$ cat config.mk
export PLATFORM = asap7
export DESIGN_NAME = alu_pipe_stage
export DESIGN_NICKNAME = d
export VERILOG_FILES = /design/src/rtl/alu_pkg.sv /design/src/rtl/add_32.sv /design/src/rtl/alu_core.sv /design/src/rtl/and_32.sv /design/src/rtl/nor_32.sv /design/src/rtl/or_32.sv /design/src/rtl/sll_32.sv /design/src/rtl/xor_32.sv /design/src/rtl/alu_pipe_stage.sv
export SDC_FILE = /design/constraint.sdc
export NUM_CORES = 1
export LEC_CHECK = 0
export BUFFER_PORTS_ARGS = -buffer_cell BUFx3_ASAP7_75t_R
export CORE_UTILIZATION = 50
export CORNER = BC
export CTS_CLUSTER_DIAMETER = 15
export CTS_CLUSTER_SIZE = 16
export DETAILED_ROUTE_END_ITERATION = 10
export GPL_ROUTABILITY_DRIVEN = 0
export PLACE_DENSITY = 0.68
export SKIP_LAST_GASP = 1
export SLEW_MARGIN = 40
export SYNTH_ARGS = -nofsm -noshare
export SYNTH_HDL_FRONTEND = slang
export SYNTH_SLANG_ARGS = --single-unit
$ cat constraint.sdc
# times in ps, capacitances in fF
create_clock -name clk -period 565 [get_ports clk]
set_clock_uncertainty 15 [all_clocks]
set_input_delay 28.25 -clock clk [delete_from_list [all_inputs] [get_ports clk]]
set_output_delay 28.25 -clock clk [all_outputs]
set_load 2 [all_outputs]
$ cat src/rtl/alu_pkg.sv
// alu_pkg: operand width, opcode encoding and the result/flags bundle
// shared by alu_core and alu_pipe_stage.
package alu_pkg;

  localparam int WIDTH = 32;
  localparam int OPW   = 3;

  typedef enum logic [OPW-1:0] {
    OP_AND = 3'b000,
    OP_OR  = 3'b001,
    OP_ADD = 3'b010,
    OP_XOR = 3'b011,
    OP_NOR = 3'b100,
    OP_SLT = 3'b101,
    OP_SUB = 3'b110,
    OP_SLL = 3'b111
  } alu_op_e;

  typedef struct packed {
    logic [WIDTH-1:0] r;
    logic             zero;
    logic             carry;
    logic             ovf;
  } alu_res_t;

endpackage

$ cat src/rtl/add_32.sv
// add_32: 32-bit adder with carry-in and carry-out; subtraction is done by
// the caller feeding ~b with cin = 1.
module add_32 (
  input  logic [31:0] a,
  input  logic [31:0] b,
  input  logic        cin,
  output logic [31:0] sum,
  output logic        cout
);
  assign {cout, sum} = {1'b0, a} + {1'b0, b} + {32'b0, cin};
endmodule

$ cat src/rtl/alu_core.sv
// alu_core: purely combinational ALU built from the 32-bit units, muxed by
// opcode, producing the result plus zero/carry/overflow flags.
module alu_core
  import alu_pkg::*;
(
  input  logic [OPW-1:0]   op,
  input  logic [WIDTH-1:0] a,
  input  logic [WIDTH-1:0] b,
  output alu_res_t         res
);

  alu_op_e          op_e;
  logic [WIDTH-1:0] and_y;
  logic [WIDTH-1:0] or_y;
  logic [WIDTH-1:0] xor_y;
  logic [WIDTH-1:0] nor_y;
  logic [WIDTH-1:0] sll_y;
  logic [WIDTH-1:0] add_b;
  logic [WIDTH-1:0] sum;
  logic             use_sub;
  logic             cout;
  logic             ovf_raw;

  assign op_e = alu_op_e'(op);

  // SLT shares the subtract path: signed A<B is the difference sign corrected by overflow
  assign use_sub = (op_e == OP_SUB) || (op_e == OP_SLT);
  assign add_b   = use_sub ? ~b : b;
  assign ovf_raw = (a[WIDTH-1] == add_b[WIDTH-1]) && (sum[WIDTH-1] != a[WIDTH-1]);

  and_32 u_and (.a(a), .b(b), .y(and_y));
  or_32  u_or  (.a(a), .b(b), .y(or_y));
  xor_32 u_xor (.a(a), .b(b), .y(xor_y));
  nor_32 u_nor (.a(a), .b(b), .y(nor_y));
  add_32 u_add (.a(a), .b(add_b), .cin(use_sub), .sum(sum), .cout(cout));
  sll_32 u_sll (.a(a), .shamt(b[4:0]), .y(sll_y));

  always_comb begin
    res = '0;
    case (op_e)
      OP_AND: res.r = and_y;
      OP_OR:  res.r = or_y;
      OP_XOR: res.r = xor_y;
      OP_NOR: res.r = nor_y;
      OP_SLL: res.r = sll_y;
      OP_SLT: res.r = {{(WIDTH-1){1'b0}}, sum[WIDTH-1] ^ ovf_raw};
      OP_ADD, OP_SUB: begin
        res.r     = sum;
        res.carry = cout;
        res.ovf   = ovf_raw;
      end
      default: res.r = '0;
    endcase
    res.zero = (res.r == '0);
  end

endmodule

$ cat src/rtl/and_32.sv
// and_32: 32-bit bitwise AND unit.
module and_32 (
  input  logic [31:0] a,
  input  logic [31:0] b,
  output logic [31:0] y
);
  assign y = a & b;
endmodule

$ cat src/rtl/nor_32.sv
// nor_32: 32-bit bitwise NOR unit.
module nor_32 (
  input  logic [31:0] a,
  input  logic [31:0] b,
  output logic [31:0] y
);
  assign y = ~(a | b);
endmodule

$ cat src/rtl/or_32.sv
// or_32: 32-bit bitwise OR unit.
module or_32 (
  input  logic [31:0] a,
  input  logic [31:0] b,
  output logic [31:0] y
);
  assign y = a | b;
endmodule

$ cat src/rtl/sll_32.sv
// sll_32: 32-bit logical left shift by a 5-bit amount.
module sll_32 (
  input  logic [31:0] a,
  input  logic [4:0]  shamt,
  output logic [31:0] y
);
  assign y = a << shamt;
endmodule

$ cat src/rtl/xor_32.sv
// xor_32: 32-bit bitwise XOR unit.
module xor_32 (
  input  logic [31:0] a,
  input  logic [31:0] b,
  output logic [31:0] y
);
  assign y = a ^ b;
endmodule

$ cat src/rtl/alu_pipe_stage.sv
// alu_pipe_stage: two-register valid/ready ALU stage (operands, then result).
// Optional sticky overflow flag enabled by defining ALU_STICKY_OVF_EN.
module alu_pipe_stage #(
  parameter int WIDTH = 32,
  parameter int OPW   = 3
) (
  input  logic             clk,
  input  logic             rst_n,
  input  logic             in_valid,
  output logic             in_ready,
  input  logic [OPW-1:0]   in_op,
  input  logic [WIDTH-1:0] in_a,
  input  logic [WIDTH-1:0] in_b,
  output logic             out_valid,
  input  logic             out_ready,
  output logic [WIDTH-1:0] out_r,
  output logic             out_zero,
  output logic             out_carry,
  output logic             out_ovf
`ifdef ALU_STICKY_OVF_EN
  ,
  output logic             ovf_sticky,
  input  logic             ovf_clr
`endif
);

  import alu_pkg::*;

  logic             v1;
  logic             v2;
  logic [OPW-1:0]   op_q;
  logic [WIDTH-1:0] a_q;
  logic [WIDTH-1:0] b_q;
  logic             load1;
  logic             load2;
  alu_res_t         core_res;

  // Stage 1 can refill on the same edge it hands off, so readiness looks through to stage 2
  assign in_ready  = !v1 || !v2 || out_ready;
  assign load1     = in_valid && in_ready;
  assign load2     = v1 && (!v2 || out_ready);
  assign out_valid = v2;

  alu_core u_core (
    .op  (op_q),
    .a   (a_q),
    .b   (b_q),
    .res (core_res)
  );

  always_ff @(posedge clk or negedge rst_n) begin
    if (!rst_n) begin
      v1   <= 1'b0;
      op_q <= '0;
      a_q  <= '0;
      b_q  <= '0;
    end else if (load1) begin
      v1   <= 1'b1;
      op_q <= in_op;
      a_q  <= in_a;
      b_q  <= in_b;
    end else if (load2) begin
      v1   <= 1'b0;
    end
  end

  // Result is held untouched while the consumer stalls; only v2 drops after a consume
  always_ff @(posedge clk or negedge rst_n) begin
    if (!rst_n) begin
      v2        <= 1'b0;
      out_r     <= '0;
      out_zero  <= 1'b0;
      out_carry <= 1'b0;
      out_ovf   <= 1'b0;
    end else if (load2) begin
      v2        <= 1'b1;
      out_r     <= core_res.r;
      out_zero  <= core_res.zero;
      out_carry <= core_res.carry;
      out_ovf   <= core_res.ovf;
    end else if (out_ready) begin
      v2        <= 1'b0;
    end
  end

`ifdef ALU_STICKY_OVF_EN
  // A new overflow takes priority over a coincident clear
  always_ff @(posedge clk or negedge rst_n) begin
    if (!rst_n) begin
      ovf_sticky <= 1'b0;
    end else if (load2 && core_res.ovf) begin
      ovf_sticky <= 1'b1;
    end else if (ovf_clr) begin
      ovf_sticky <= 1'b0;
    end
  end
`endif

endmodule
# [Word level (Yosys, flattened, before mapping)]
# Index checks and enable logic that the tools add are counted.
[word_totals] input_bits=71 register_bits=104 out_inout_bits=37 elab_cells=48
[op_classes] n_eq_ne=9 muxes=7 n_bitwise=6 n_shift=1 add_sub_neg=2 n_reduce_logical=14
[ops] operator="32-bit case mux with 7 select lines" count=1
[ops] operator="32-bit inverter" count=2
[ops] operator="32-bit by 32-bit adder with 33-bit output" count=1
[ops] operator="33-bit by 1-bit adder with 33-bit output" count=1
[ops] operator="32-bit bitwise AND" count=1
[ops] operator="32-bit logical NOT" count=1
[ops] operator="32-bit two-way mux" count=1
[ops] operator="32-bit OR" count=1
[ops] operator="32-bit by 5-bit << shifter with 32-bit output" count=1
[ops] operator="32-bit XOR" count=1
[ops] operator="3-bit equality test (second input constant)" count=4
[ops] operator="3-bit by 2-bit equality test with 1-bit output (second input constant)" count=2
[ops] operator="1-bit logical OR" count=4
[ops] operator="1-bit two-way mux" count=4
[ops] operator="2-bit nonzero test" count=2
[ops] operator="3-bit by 1-bit equality test with 1-bit output (second input constant)" count=1
[ops] operator="1-bit logical AND" count=3
[ops] operator="3-bit logical NOT" count=1
[ops] operator="1-bit logical NOT" count=2
[ops] operator="2-bit two-way mux" count=1
[ops] operator="2-bit OR reduction" count=1
[ops] operator="1-bit equality test" count=1
[ops] operator="1-bit != test" count=1
[ops] operator="1-bit XOR" count=1

# [Longest topological paths before layout]
# Gate-level depths: netlist (run 1).
[logic_depth] ltp_word=10 mapped_depth=19 depth_no_buf=15

# [Hierarchy]
# A second synthesis (run 1) with hierarchy kept.
[hier_totals] cells_unflattened=1457 area_unflattened_um2=183.708
[modules_own_cells] module="alu_pipe_stage" cells_each=445 instances=1 area_per_inst_um2=67.097 seq_area_each_um2=39.424
[modules_own_cells] module="add_32" cells_each=310 instances=1 area_per_inst_um2=34.715 seq_area_each_um2=0.000
[modules_own_cells] module="alu_core" cells_each=296 instances=1 area_per_inst_um2=32.353 seq_area_each_um2=0.000
[modules_own_cells] module="sll_32" cells_each=278 instances=1 area_per_inst_um2=29.014 seq_area_each_um2=0.000
[modules_own_cells] module="or_32" cells_each=32 instances=1 area_per_inst_um2=5.599 seq_area_each_um2=0.000
[modules_own_cells] module="xor_32" cells_each=32 instances=1 area_per_inst_um2=5.599 seq_area_each_um2=0.000
[modules_own_cells] module="and_32" cells_each=32 instances=1 area_per_inst_um2=4.666 seq_area_each_um2=0.000
[modules_own_cells] module="nor_32" cells_each=32 instances=1 area_per_inst_um2=4.666 seq_area_each_um2=0.000

# [Worst setup path before layout (run 1)]
# Ideal clock, no wire load.
[synth_timing] path_type="register to register" from="register op_q[1]" to="register out_zero" setup_time_ps=14.9 setup_slack_ps=82.2 synth_period_minus_slack_ps=482.8 arrival_time_ps=452.9 required_time_ps=535.1 path_stages_with_launch=19 cell_sequence="DFFASRHQNx1 XOR2x2 AND2x4 BUFx12f BUFx4f BUFx3 XNOR2x2 FAx1 OR2x2 AO31x2 OA211x2 OR3x1 AO21x2 XOR2x2 AO221x1 OR5x1 NOR3x1 AND5x1 AO32x2"
[synth_between] elab_chain_len=10 word_cells_on_any_way=19 cone_classes="add/sub (2); eq/ne (9); mux (2); bitwise (1); reduce/logical (5)"
[synth_rtl] element="from (decl)" line="alu_pipe_stage.sv:31" source="logic [OPW-1:0] op_q;"
[synth_rtl] element="from (signal assigned)" line="alu_pipe_stage.sv:59" source="op_q <= in_op;"
[synth_rtl] element="3-bit equality test" line="alu_core.sv:27, alu_core.sv:40"
[synth_rtl] element="1-bit logical OR" line="alu_core.sv:27" source="assign use_sub = (op_e == OP_SUB) || (op_e == OP_SLT);"
[synth_rtl] element="32-bit two-way mux" line="alu_core.sv:28" source="assign add_b = use_sub ? ~b : b;"
[synth_rtl] element="32-bit by 32-bit adder with 33-bit output" line="add_32.sv:10" source="assign {cout, sum} = {1'b0, a} + {1'b0, b} + {32'b0, cin};"
[synth_rtl] element="33-bit by 1-bit adder with 33-bit output" line="add_32.sv:10"
[synth_rtl] element="1-bit != test" line="alu_core.sv:29" source="assign ovf_raw = (a[WIDTH-1] == add_b[WIDTH-1]) && (sum[WIDTH-1] != a[WIDTH-1]);"
[synth_rtl] element="1-bit logical AND" line="alu_core.sv:29"
[synth_rtl] element="1-bit XOR" line="alu_core.sv:46" source="OP_SLT: res.r = {{(WIDTH-1){1'b0}}, sum[WIDTH-1] ^ ovf_raw};"
[synth_rtl] element="32-bit case mux with 7 select lines *" line="alu_core.sv:40" source="case (op_e)"
[synth_rtl] element="32-bit logical NOT *" line="alu_core.sv:54" source="res.zero = (res.r == '0);"
[synth_rtl] element="to (signal assigned)" line="alu_pipe_stage.sv:78" source="out_zero <= core_res.zero;"
[synth_rtl] element="to (decl)" line="alu_pipe_stage.sv:17" source="output logic out_zero,"
# Every way passes the cells marked *; elsewhere a longest branch is shown, timed or not.
# A chain may end at the register's enable or synchronous reset.

# [Worst setup path after layout (run 1)]
# Same ends and word-level chain as after synthesis.

==> out/results.ini, run 1 <==
[synthesis]
ys_seq_area_share_pct=20.9
ys_seq_elements=104
yosysWarnings=1
synth_area_um2=188
postSynthAreaPerCell_um2=0.117
synth.area.top_cells=DFFASRHQNx1 (21%), AO21x1 (9.9%), OA211x2 (6.8%)
synth_top_area_share_pct=20.9
yosys.area.top_type=DFFASRHQNx1
async_reset_ff_share_pct=100
synth_cells=1609
synth_flop_cell=DFFASRHQNx1
synth_cell_types=48

[cts]
htree_levels=3
postCtsSetupRepairBufs=0
path_clk_slew_ps=23
clock_path_buffers=2
cts_tree=built
cts_made_buffers=9
post_cts_resized=0
clock_latency_ps=56
cts.root.buffer_cell=BUFx4
clkSinkCount=104

[run_status]
status=completed

[drt]
drc=0
wl_per_cell_um=2.72
vias=17300
wl_um=5550
dr.pass1.iters=5
detail_route.vias_per_cell=8.48
first_iter_violations=572
drtAntennaViolNets=0

[final_layout]
diodes=0
drive_above_1_share_pct=41.9
utilization_pct=57.3
fin_nets=1967
syn2layout_area_growth_pct=12.8

[sta]
setup_tns_ps=0
period_minus_slack_ps=497
rsz0062_at_grt=false
fmax_mhz=2010
fin_crit_sh_pct=88.0
setup_ws_ps=67.8
hold_violations=0
timing.slew.headroom_pct=45.1
worst_pin_slew_ps=176
maxSlewViolCount=0
setup_viol=0

[floorplanning]
die_w_um=21.4
design.die.area_um2=458
io-pin-count=108
start_util_pct=50.8
row_count=71
dieHeight_um=21.4
fp.coreArea_um2=371

[job]
cap_violations=0

[worst_setup_path]
critPathCaptureType=register
worst-path-max-fanout=38
critPathRequiredTime_ps=591
slowest_stage=NAND2x1
cp.arrival_ps=523
critical_path_class=reg2reg
worst_setup_path_start_kind=register
worst-path-buf-inv=3
cp_cell_sequence=BUFx3 -> INVx1 -> NAND2x1 -> BUFx3 -> NOR2x1 -> OA31x2 -> AO21x1 -> OR4x1 -> NAND2x1 -> AND5x1 -> AND5x1 -> AO32x2
critical-path-max-stage-delay_ps=64
critical-path-top-delay-family=simple AND/OR/NAND/NOR gates

[min_path]
min_path_type=in2reg

[pwr]
cell_internal_pwr_w=0.00108
power_frac_seq_pct=20.7
swShare_pct=44.9
leakage_nw=126
powerDensity_nw_per_um2=9210
p_clk_share_pct=8.4
peakVddDrop_mv=2.50
p_sw_w=0.000878
combPwrFrac_pct=70.9

[grt]
grtUsageTotal_pct=14.3
grt_pass1_vias=14800
grt_max_degree=107
overflow=0
grt_pass1_wl_um=8210

[placement]
io_buffers=107
dp_hpwl_um=4150
dp_slack_ps=86.0

power by group through the flow:
stage                     combinational (W)  sequential [W]  clock [W]
after global routing                0.00143        0.000408   0.000176
after detailed placement            0.00133        0.000410          0
after global placement              0.00133        0.000408          0
after floorplan                     0.00122        0.000346          0
after CTS                           0.00137        0.000402   0.000168
final                               0.00139        0.000405   0.000165
cells by family (layout without fill, tap and decap cells):
group | after synthesis | in the layout | synth area share, %
adder cells (fa/ha/maj) | 11 | 11 | 0.805
flip-flops | 104 | 104 | 20.9
XOR/XNOR | 92 | 92 | 7.87
AND/OR/NAND/NOR | 560 | 560 | 27.5
AO/OA/AOI/OAI | 566 | 566 | 33.5
other | 1 | 104 | 0.0232
buffers and inverters | 275 | 463 | 9.42
sequential cells by signal, indices dropped and copies added, names as in the netlist:
register / flops
v1: 1
out_r: 32
b_q: 32
op_q: 3
a_q: 32
out_valid: 1
out_zero: 1
out_ovf: 1
out_carry: 1
worst reg2reg max path, stage by stage (launching register included):
cell	delay [ps]
DFFASRHQNx1	53
BUFx3	38
INVx1	79
NAND2x1	65
BUFx3	45
NOR2x1	29
OA31x2	23
AO21x1	16
OR4x1	30
NAND2x1	10
AND5x1	29
AND5x1	30
AO32x2	22
area by class of cell:
cell class	instances	area [um^2]
fillers	2136	158
multi-input cells	1229	131
flip-flops and latches	104	39.4
repair buffers	336	26.5
inverters	111	4.87
tie cells	104	4.55
well taps	142	4.14
clock buffers	12	1.44
clock inverters	4	0.321
timing repair:
action,CTS,global route
hold endpoints to repair,127,1
hold buffers,207,1
endpoints found under the setup margin,0,0
path summary, 6_finish.rpt:
kind	start	end	slack (ps)	depth (start not counted)
max reg2reg	op_q[1]$_DFFE_PN0P_	out_zero$_DFFE_PN0P_	68	12
min in group asynchronous	rst_n	out_r[7]$_DFFE_PN0P_	5	4
max	op_q[1]$_DFFE_PN0P_	out_zero$_DFFE_PN0P_	68	12
min reg2reg	out_r[12]$_DFFE_PN0P_	out_r[12]$_DFFE_PN0P_	25	1
min	in_a[27]	a_q[27]$_DFFE_PN0P_	4	5
max in group asynchronous	rst_n	b_q[31]$_DFFE_PN0P_	452	5
per-layer routing:
layer | vias up | global-route usage (%) | routed length (um)
M4 | 125 | 5.35 | 822
M2 | 9465 | 34.4 | 2010
M7 | - | 0 | 0
M5 | 4 | 2.82 | 122
M6 | 0 | 0.247 | 10
M1 | 6279 | - | -
M3 | 1438 | 27.4 | 2590
cell usage after synthesis (20+ instances only):
master and count:
NOR2x1 37, OR3x1 86, OAI21x1 36, XNOR2x2 75, AO21x1 213, AND4x1 29, OR2x2 48, AOI21x1 20
AND2x2 64, OA21x2 82, NAND2x1 104, AO221x1 27, AND3x1 115, DFFASRHQNx1 104, INVx1 110, AO32x1 22
BUFx2 143, OR4x1 42, OA211x2 109
metrics by stage:
stage	hold WS [ps]	cell area, um^2	power (W)	std cells
after global routing	0.0906	212	0.00201	2042
after floorplan	-3.65	193	0.00156	1712
after CTS	0.204	212	0.00194	2041
final	3.76	212	0.00196	2042
after detailed placement	22.0	195	0.00174	1818
after global placement	21.8	195	0.00173	1818
placed cells by master (no fill, tap or decap), types with 13 or more instances in the layout:
cell,n
OR3x1,85
DFFASRHQNx1,104
AO32x1,22
INVx1,110
NOR2x1,37
BUFx2,208
AND4x1,29
AND3x1,115
AO221x1,27
OAI21x1,36
BUFx3,126
AOI21x1,20
XOR2x2,13
AND2x2,64
OA21x2,82
AO21x1,213
OA211x2,109
XNOR2x2,75
OR4x1,42
OR2x2,48
NAND2x1,103
TIEHIx1,104
Power figures use the tool's default switching activity.
==> inputs of run 2 (changes only) <==
CORE_UTILIZATION = 60   (was 50)
PLACE_DENSITY = 0.79   (was 0.68)
RECOVER_POWER = 25   (was default)
==> out/results.ini, run 2 (synthesis gave the netlist of run 1 again) <==
[run_status]
status=completed  ; unchanged

[grt]
overflow=0  ; unchanged
grt_max_degree=107  ; unchanged
grt_pass1_wl_um=7960  ; was 8210 um
grt_pass1_vias=14900  ; was 14800
grtUsageTotal_pct=16.3  ; was 14.3%

[final_layout]
mostFrequentLayoutCells=AO21x1 (213), BUFx2 (205), BUFx3 (125), AND3x1 (115), INVx1 (110)  ; was AO21x1 (213), BUFx2 (208), BUFx3 (126), AND3x1 (115), INVx1 (110)
seqCellArea_um2=39.4  ; unchanged
fin_nets=1963  ; was 1967
reg.largest.list=a_q (32), b_q (32), out_r (32)  ; unchanged
syn2layout_area_growth_pct=12.5  ; was 12.8%
fillerInstances=1729  ; was 2136
multiInputGateArea_um2=131  ; about the same
diodes=0  ; unchanged
drive_above_1_share_pct=41.7  ; was 41.9%
layout_commonest_cell=AO21x1  ; unchanged

[floorplanning]
row_count=65  ; was 71
fp.coreArea_um2=310  ; was 371 um^2
design.die.area_um2=389  ; was 458 um^2
start_util_pct=60.8  ; was 50.8%
io-pin-count=108  ; unchanged
die_w_um=19.7  ; was 21.4 um
dieHeight_um=19.7  ; was 21.4 um

[worst_setup_path]
critPathRequiredTime_ps=590  ; was 591 ps
cp.arrival_ps=508  ; was 523 ps
endpoint=out_zero$_DFFE_PN0P_  ; unchanged
reg2regPathDepth=16  ; was 12
worst_setup_path_start_kind=register  ; unchanged
critPathCaptureType=register  ; unchanged
r2r_start=op_q[0]$_DFFE_PN0P_  ; was op_q[1]$_DFFE_PN0P_
r2r_setup_slack_ps=82  ; was 68 ps
critPathLaunch=op_q[0]$_DFFE_PN0P_  ; was op_q[1]$_DFFE_PN0P_
crit-reg2reg-capture=out_zero$_DFFE_PN0P_  ; unchanged
critical_path_class=reg2reg  ; unchanged
worst-path-max-fanout=18  ; was 38

[sta]
maxSlewViolCount=0  ; unchanged
fin_crit_sh_pct=85.4  ; was 88.0%
setup_tns_ps=0  ; unchanged
period_minus_slack_ps=483  ; was 497 ps
rsz0062_at_grt=false  ; unchanged
worst_pin_slew_ps=178  ; was 176 ps
timing.slew.headroom_pct=44.3  ; was 45.1%
setup_viol=0  ; unchanged
fmax_mhz=2070  ; was 2010 MHz
hold_violations=0  ; unchanged

[drt]
wl_m3_um=2440  ; was 2590 um
drtAntennaViolNets=0  ; unchanged
wl_m4_um=1010  ; was 822 um
dr.pass1.iters=6  ; was 5
m2Wirelength_um=1730  ; was 2010 um
first_iter_violations=634  ; was 572
wl_per_cell_um=2.63  ; was 2.72 um
drc=0  ; unchanged
vias=17300  ; about the same
wl_um=5330  ; was 5550 um
detail_route.vias_per_cell=8.53  ; was 8.48

[pwr]
p_sw_w=0.000875  ; was 0.000878 W
power_w=0.00196  ; about the same
powerDensity_nw_per_um2=9230  ; was 9210 nW/um^2
cell_internal_pwr_w=0.00108  ; about the same
swShare_pct=44.7  ; was 44.9%
leakage_nw=126  ; about the same
p_clk_share_pct=8.7  ; was 8.4%
combPwrFrac_pct=70.6  ; was 70.9%
power_frac_seq_pct=20.7  ; about the same
peakVddDrop_mv=2.37  ; was 2.50 mV

[placement]
dp_hpwl_um=3940  ; was 4150 um
io_buffers=107  ; unchanged

[min_path]
min_path_type=in2reg  ; unchanged
hold_path_depth=5  ; unchanged

[cts]
clock_latency_ps=54  ; was 56 ps
clkSinkCount=104  ; unchanged
path_clk_slew_ps=24  ; was 23 ps
clock_path_buffers=2  ; unchanged
htree_levels=3  ; unchanged
cts.root.buffer_cell=BUFx4  ; unchanged
cts_made_buffers=9  ; unchanged
cts_tree=built  ; unchanged
post_cts_resized=0  ; unchanged

[job]
cap_violations=0  ; unchanged

run 2: area by class of cell:
type                       instances  share of cell area [%]
timing repair buffer             332                    12.4
clock buffer                      13                   0.743
sequential                       104                    18.6
tap                              130                    1.79
inverter                         111                    2.30
tie                              104                    2.15
clock inverter                     3                   0.131
multi-input combinational       1229                    61.9
run 2: worst min path at each step:
stage	slack, ps	from	to
global placement	22	out_ready	out_valid$_DFFE_PN0P_
detailed placement	22	out_ready	out_valid$_DFFE_PN0P_
floorplan	-4	rst_n	a_q[0]$_DFFE_PN0P_
finish	2	in_a[25]	a_q[25]$_DFFE_PN0P_
global route	0.2	in_a[15]	a_q[15]$_DFFE_PN0P_
CTS	0.06	in_b[13]	b_q[13]$_DFFE_PN0P_
run 2: routing by layer:
layer  global-route usage [%]  part of all wire [%]
M2                       37.9                    32
M3                       31.5                    46
M4                       7.28                    19
M5                       2.85                   2.6
M6                          0                  0.15
M7                          0                     0
run 2: critical path, cell delays in order (launching register included):
cell         delay [ps]
DFFASRHQNx1          54
XOR2x2               44
NAND2x1              15
BUFx3                27
OA21x2               24
FAx1                 21
OR2x2                25
AO31x2               16
OA211x2              26
OR3x1                28
AO21x2               27
AOI221x1             25
OR4x1                18
OA211x2              22
AND5x1               28
AND5x1               30
AO32x2               21
run 2: what timing repair did:
action	CTS	global route
setup buffers	0	0
hold buffers	194	6
endpoints found under the hold margin	124	20
run 2: power by group through the flow:
stage                     Combinational (W)  Sequential (W)  Clock (W)
final                               0.00138        0.000405   0.000170
after global routing                0.00142        0.000408   0.000178
after global placement              0.00132        0.000407          0
after floorplan                     0.00122        0.000346          0
after CTS                           0.00136        0.000402   0.000171
after detailed placement            0.00132        0.000409          0
run 2: through the flow:
stage	cells	setup slack (ps)	util, %	cell area [um^2]	hold WS, ps
floorplan	1712	82.2	-	193	-3.65
global placement	1808	93.5	63.0	195	21.6
detailed placement	1808	88.0	63.0	195	21.8
CTS	2018	83.5	68.2	211	0.0593
global route	2026	73.7	68.4	212	0.243
finish	2026	82.4	68.4	212	1.93
==> inputs of run 3 (changes only) <==
clock period = 585 ps   (was 565 ps; I/O delays follow)
==> out/results.ini, run 3 (synthesis gave the netlist of run 1 again) <==
[floorplanning]
start_util_pct=60.8  ; unchanged
dieHeight_um=19.7  ; unchanged
io-pin-count=108  ; unchanged
die_w_um=19.7  ; unchanged
design.die.area_um2=389  ; unchanged
row_count=65  ; unchanged
fp.coreArea_um2=310  ; unchanged

[sta]
hold_violations=0  ; unchanged
setup_ws_ps=82.8  ; was 82.4 ps
setup_tns_ps=0  ; unchanged
fin_crit_sh_pct=85.8  ; was 85.4%
fmax_mhz=1990  ; was 2070 MHz
maxSlewViolCount=0  ; unchanged
rsz0062_at_grt=false  ; unchanged
setup_viol=0  ; unchanged
timing.hold.ws_ps=2.23  ; was 1.93 ps
period_minus_slack_ps=502  ; was 483 ps
worst_pin_slew_ps=181  ; was 178 ps
timing.slew.headroom_pct=43.6  ; was 44.3%

[drt]
drc=0  ; unchanged
wl_per_cell_um=2.65  ; was 2.63 um
drtAntennaViolNets=0  ; unchanged
vias=17300  ; about the same
dr.pass1.iters=4  ; was 6
first_iter_violations=750  ; was 634
wl_um=5260  ; was 5330 um
detail_route.vias_per_cell=8.70  ; was 8.53

[worst_setup_path]
crit-reg2reg-capture=out_zero$_DFFE_PN0P_  ; unchanged
worst_setup_path_start_kind=register  ; unchanged
critPathLaunch=op_q[1]$_DFFE_PN0P_  ; was op_q[0]$_DFFE_PN0P_
cp.arrival_ps=527  ; was 508 ps
critPathCaptureType=register  ; unchanged
critical_path_class=reg2reg  ; unchanged
r2r_setup_slack_ps=83  ; was 82 ps
worst-path-max-fanout=46  ; was 18
r2r_start=op_q[1]$_DFFE_PN0P_  ; was op_q[0]$_DFFE_PN0P_
critPathRequiredTime_ps=610  ; was 590 ps
reg2regPathDepth=15  ; was 16

[final_layout]
fin_nets=1921  ; was 1963
syn2layout_area_growth_pct=10.9  ; was 12.5%
layout_commonest_cell=AO21x1  ; unchanged
reg.largest.list=a_q (32), b_q (32), out_r (32)  ; unchanged
final_area_um2=209  ; was 212 um^2
fillerInstances=1752  ; was 1729
diodes=0  ; unchanged
drive_above_1_share_pct=40.4  ; was 41.7%
mostFrequentLayoutCells=AO21x1 (213), BUFx2 (165), BUFx3 (124), AND3x1 (115), INVx1 (110)  ; was AO21x1 (213), BUFx2 (205), BUFx3 (125), AND3x1 (115), INVx1 (110)

[cts]
path_clk_slew_ps=25  ; was 24 ps
cts_tree=built  ; unchanged
cts_made_buffers=9  ; unchanged
cts_hold_buf=162  ; was 194
cts.root.buffer_cell=BUFx4  ; unchanged
clkSinkCount=104  ; unchanged
post_cts_resized=0  ; unchanged
clock_latency_ps=53  ; was 54 ps
postCtsSetupRepairBufs=0  ; unchanged
clock_path_buffers=2  ; unchanged
htree_levels=3  ; unchanged

[placement]
place_area_um2=195  ; about the same
dp_slack_ps=84.1  ; was 88.0 ps
dp_hpwl_um=3880  ; was 3940 um
io_buffers=107  ; unchanged

[min_path]
hold_path_depth=5  ; unchanged
holdPathEnd=a_q[15]$_DFFE_PN0P_  ; was a_q[25]$_DFFE_PN0P_
min_from=in_a[15]  ; was in_a[25]
min_path_type=in2reg  ; unchanged

[grt]
grt_max_degree=107  ; unchanged
overflow=0  ; unchanged
grtUsageTotal_pct=16.0  ; was 16.3%
grt_pass1_vias=14600  ; was 14900
grt_pass1_wl_um=7840  ; was 7960 um

[pwr]
power_w=0.00189  ; was 0.00196 W
peakVddDrop_mv=2.40  ; was 2.37 mV
powerDensity_nw_per_um2=9050  ; was 9230 nW/um^2
leakage_nw=124  ; was 126 nW

[job]
cap_violations=0  ; unchanged

[run_status]
status=completed  ; unchanged

[run 3: cell types whose count changed in the layout (fill, tap and decap cells not counted), sizes merged]
cell,before,now
BUF,345,305
INV,114,112
[run 3: worst max path at each step]
| stage | end | slack [ps] | cells after the start |
|---|---|---|---|
| finish | out_zero$_DFFE_PN0P_ | 83 | 15 |
| global route | out_zero$_DFFE_PN0P_ | 70 | 15 |
| CTS | out_zero$_DFFE_PN0P_ | 80 | 15 |
| detailed placement | out_zero$_DFFE_PN0P_ | 84 | 15 |
| global placement | out_zero$_DFFE_PN0P_ | 87 | 15 |
| floorplan | out_zero$_DFFE_PN0P_ | 102 | 18 |
[run 3: area by class of cell]
cell class	instances	area (um^2)	share of cell area, %
Clock buffer	15	1.92	0.922
Clock inverter	1	0.0729	0.0349
Inverter	111	4.87	2.33
Multi-Input combinational cell	1229	131	62.8
Sequential cell	104	39.4	18.9
Tap cell	130	3.79	1.82
Tie cell	104	4.55	2.18
Timing Repair Buffer	290	23.1	11.1
[run 3: metal layers]
layer | GRT usage (%) | wire length (um) | part of all wire, % | vias up
M2 | 38.8 | 1700 | 32 | 9149
M1 | - | - | - | 6187
M6 | 0 | 7 | 0.13 | 0
M7 | 0 | 0 | 0 | -
M3 | 31.3 | 2470 | 47 | 1786
M4 | 5.66 | 993 | 19 | 121
M5 | 2.17 | 97 | 1.8 | 8
[run 3: where the power goes]
group	total (W)	leakage [nW]	internal (W)	switching (W)
sequential	0.000391	12.0	0.000302	0.0000898
combinational	0.00133	110	0.000667	0.000659
clock	0.000173	1.61	0.0000821	0.0000908
total	0.00189	124	0.00105	0.000839
[run 3: worst max-delay path: stages, from the launching register on]
cell         delay, ps
DFFASRHQNx1         47
XOR2x2              50
AND2x4              48
XNOR2x2             35
FAx1                20
OR2x2               25
AO31x2              16
OA211x2             26
OR3x1               28
AO21x2              27
AOI221x1            25
OR4x1               18
OA211x2             21
AND5x1              28
AND5x1              29
AO32x2              21
[run 3: through the flow]
| stage | instances | util, % |
|---|---|---|
| floorplan | 1712 | - |
| global route | 1984 | 67.4 |
| detailed placement | 1806 | 62.9 |
| finish | 1984 | 67.4 |
| CTS | 1984 | 67.4 |
| global placement | 1806 | 62.9 |
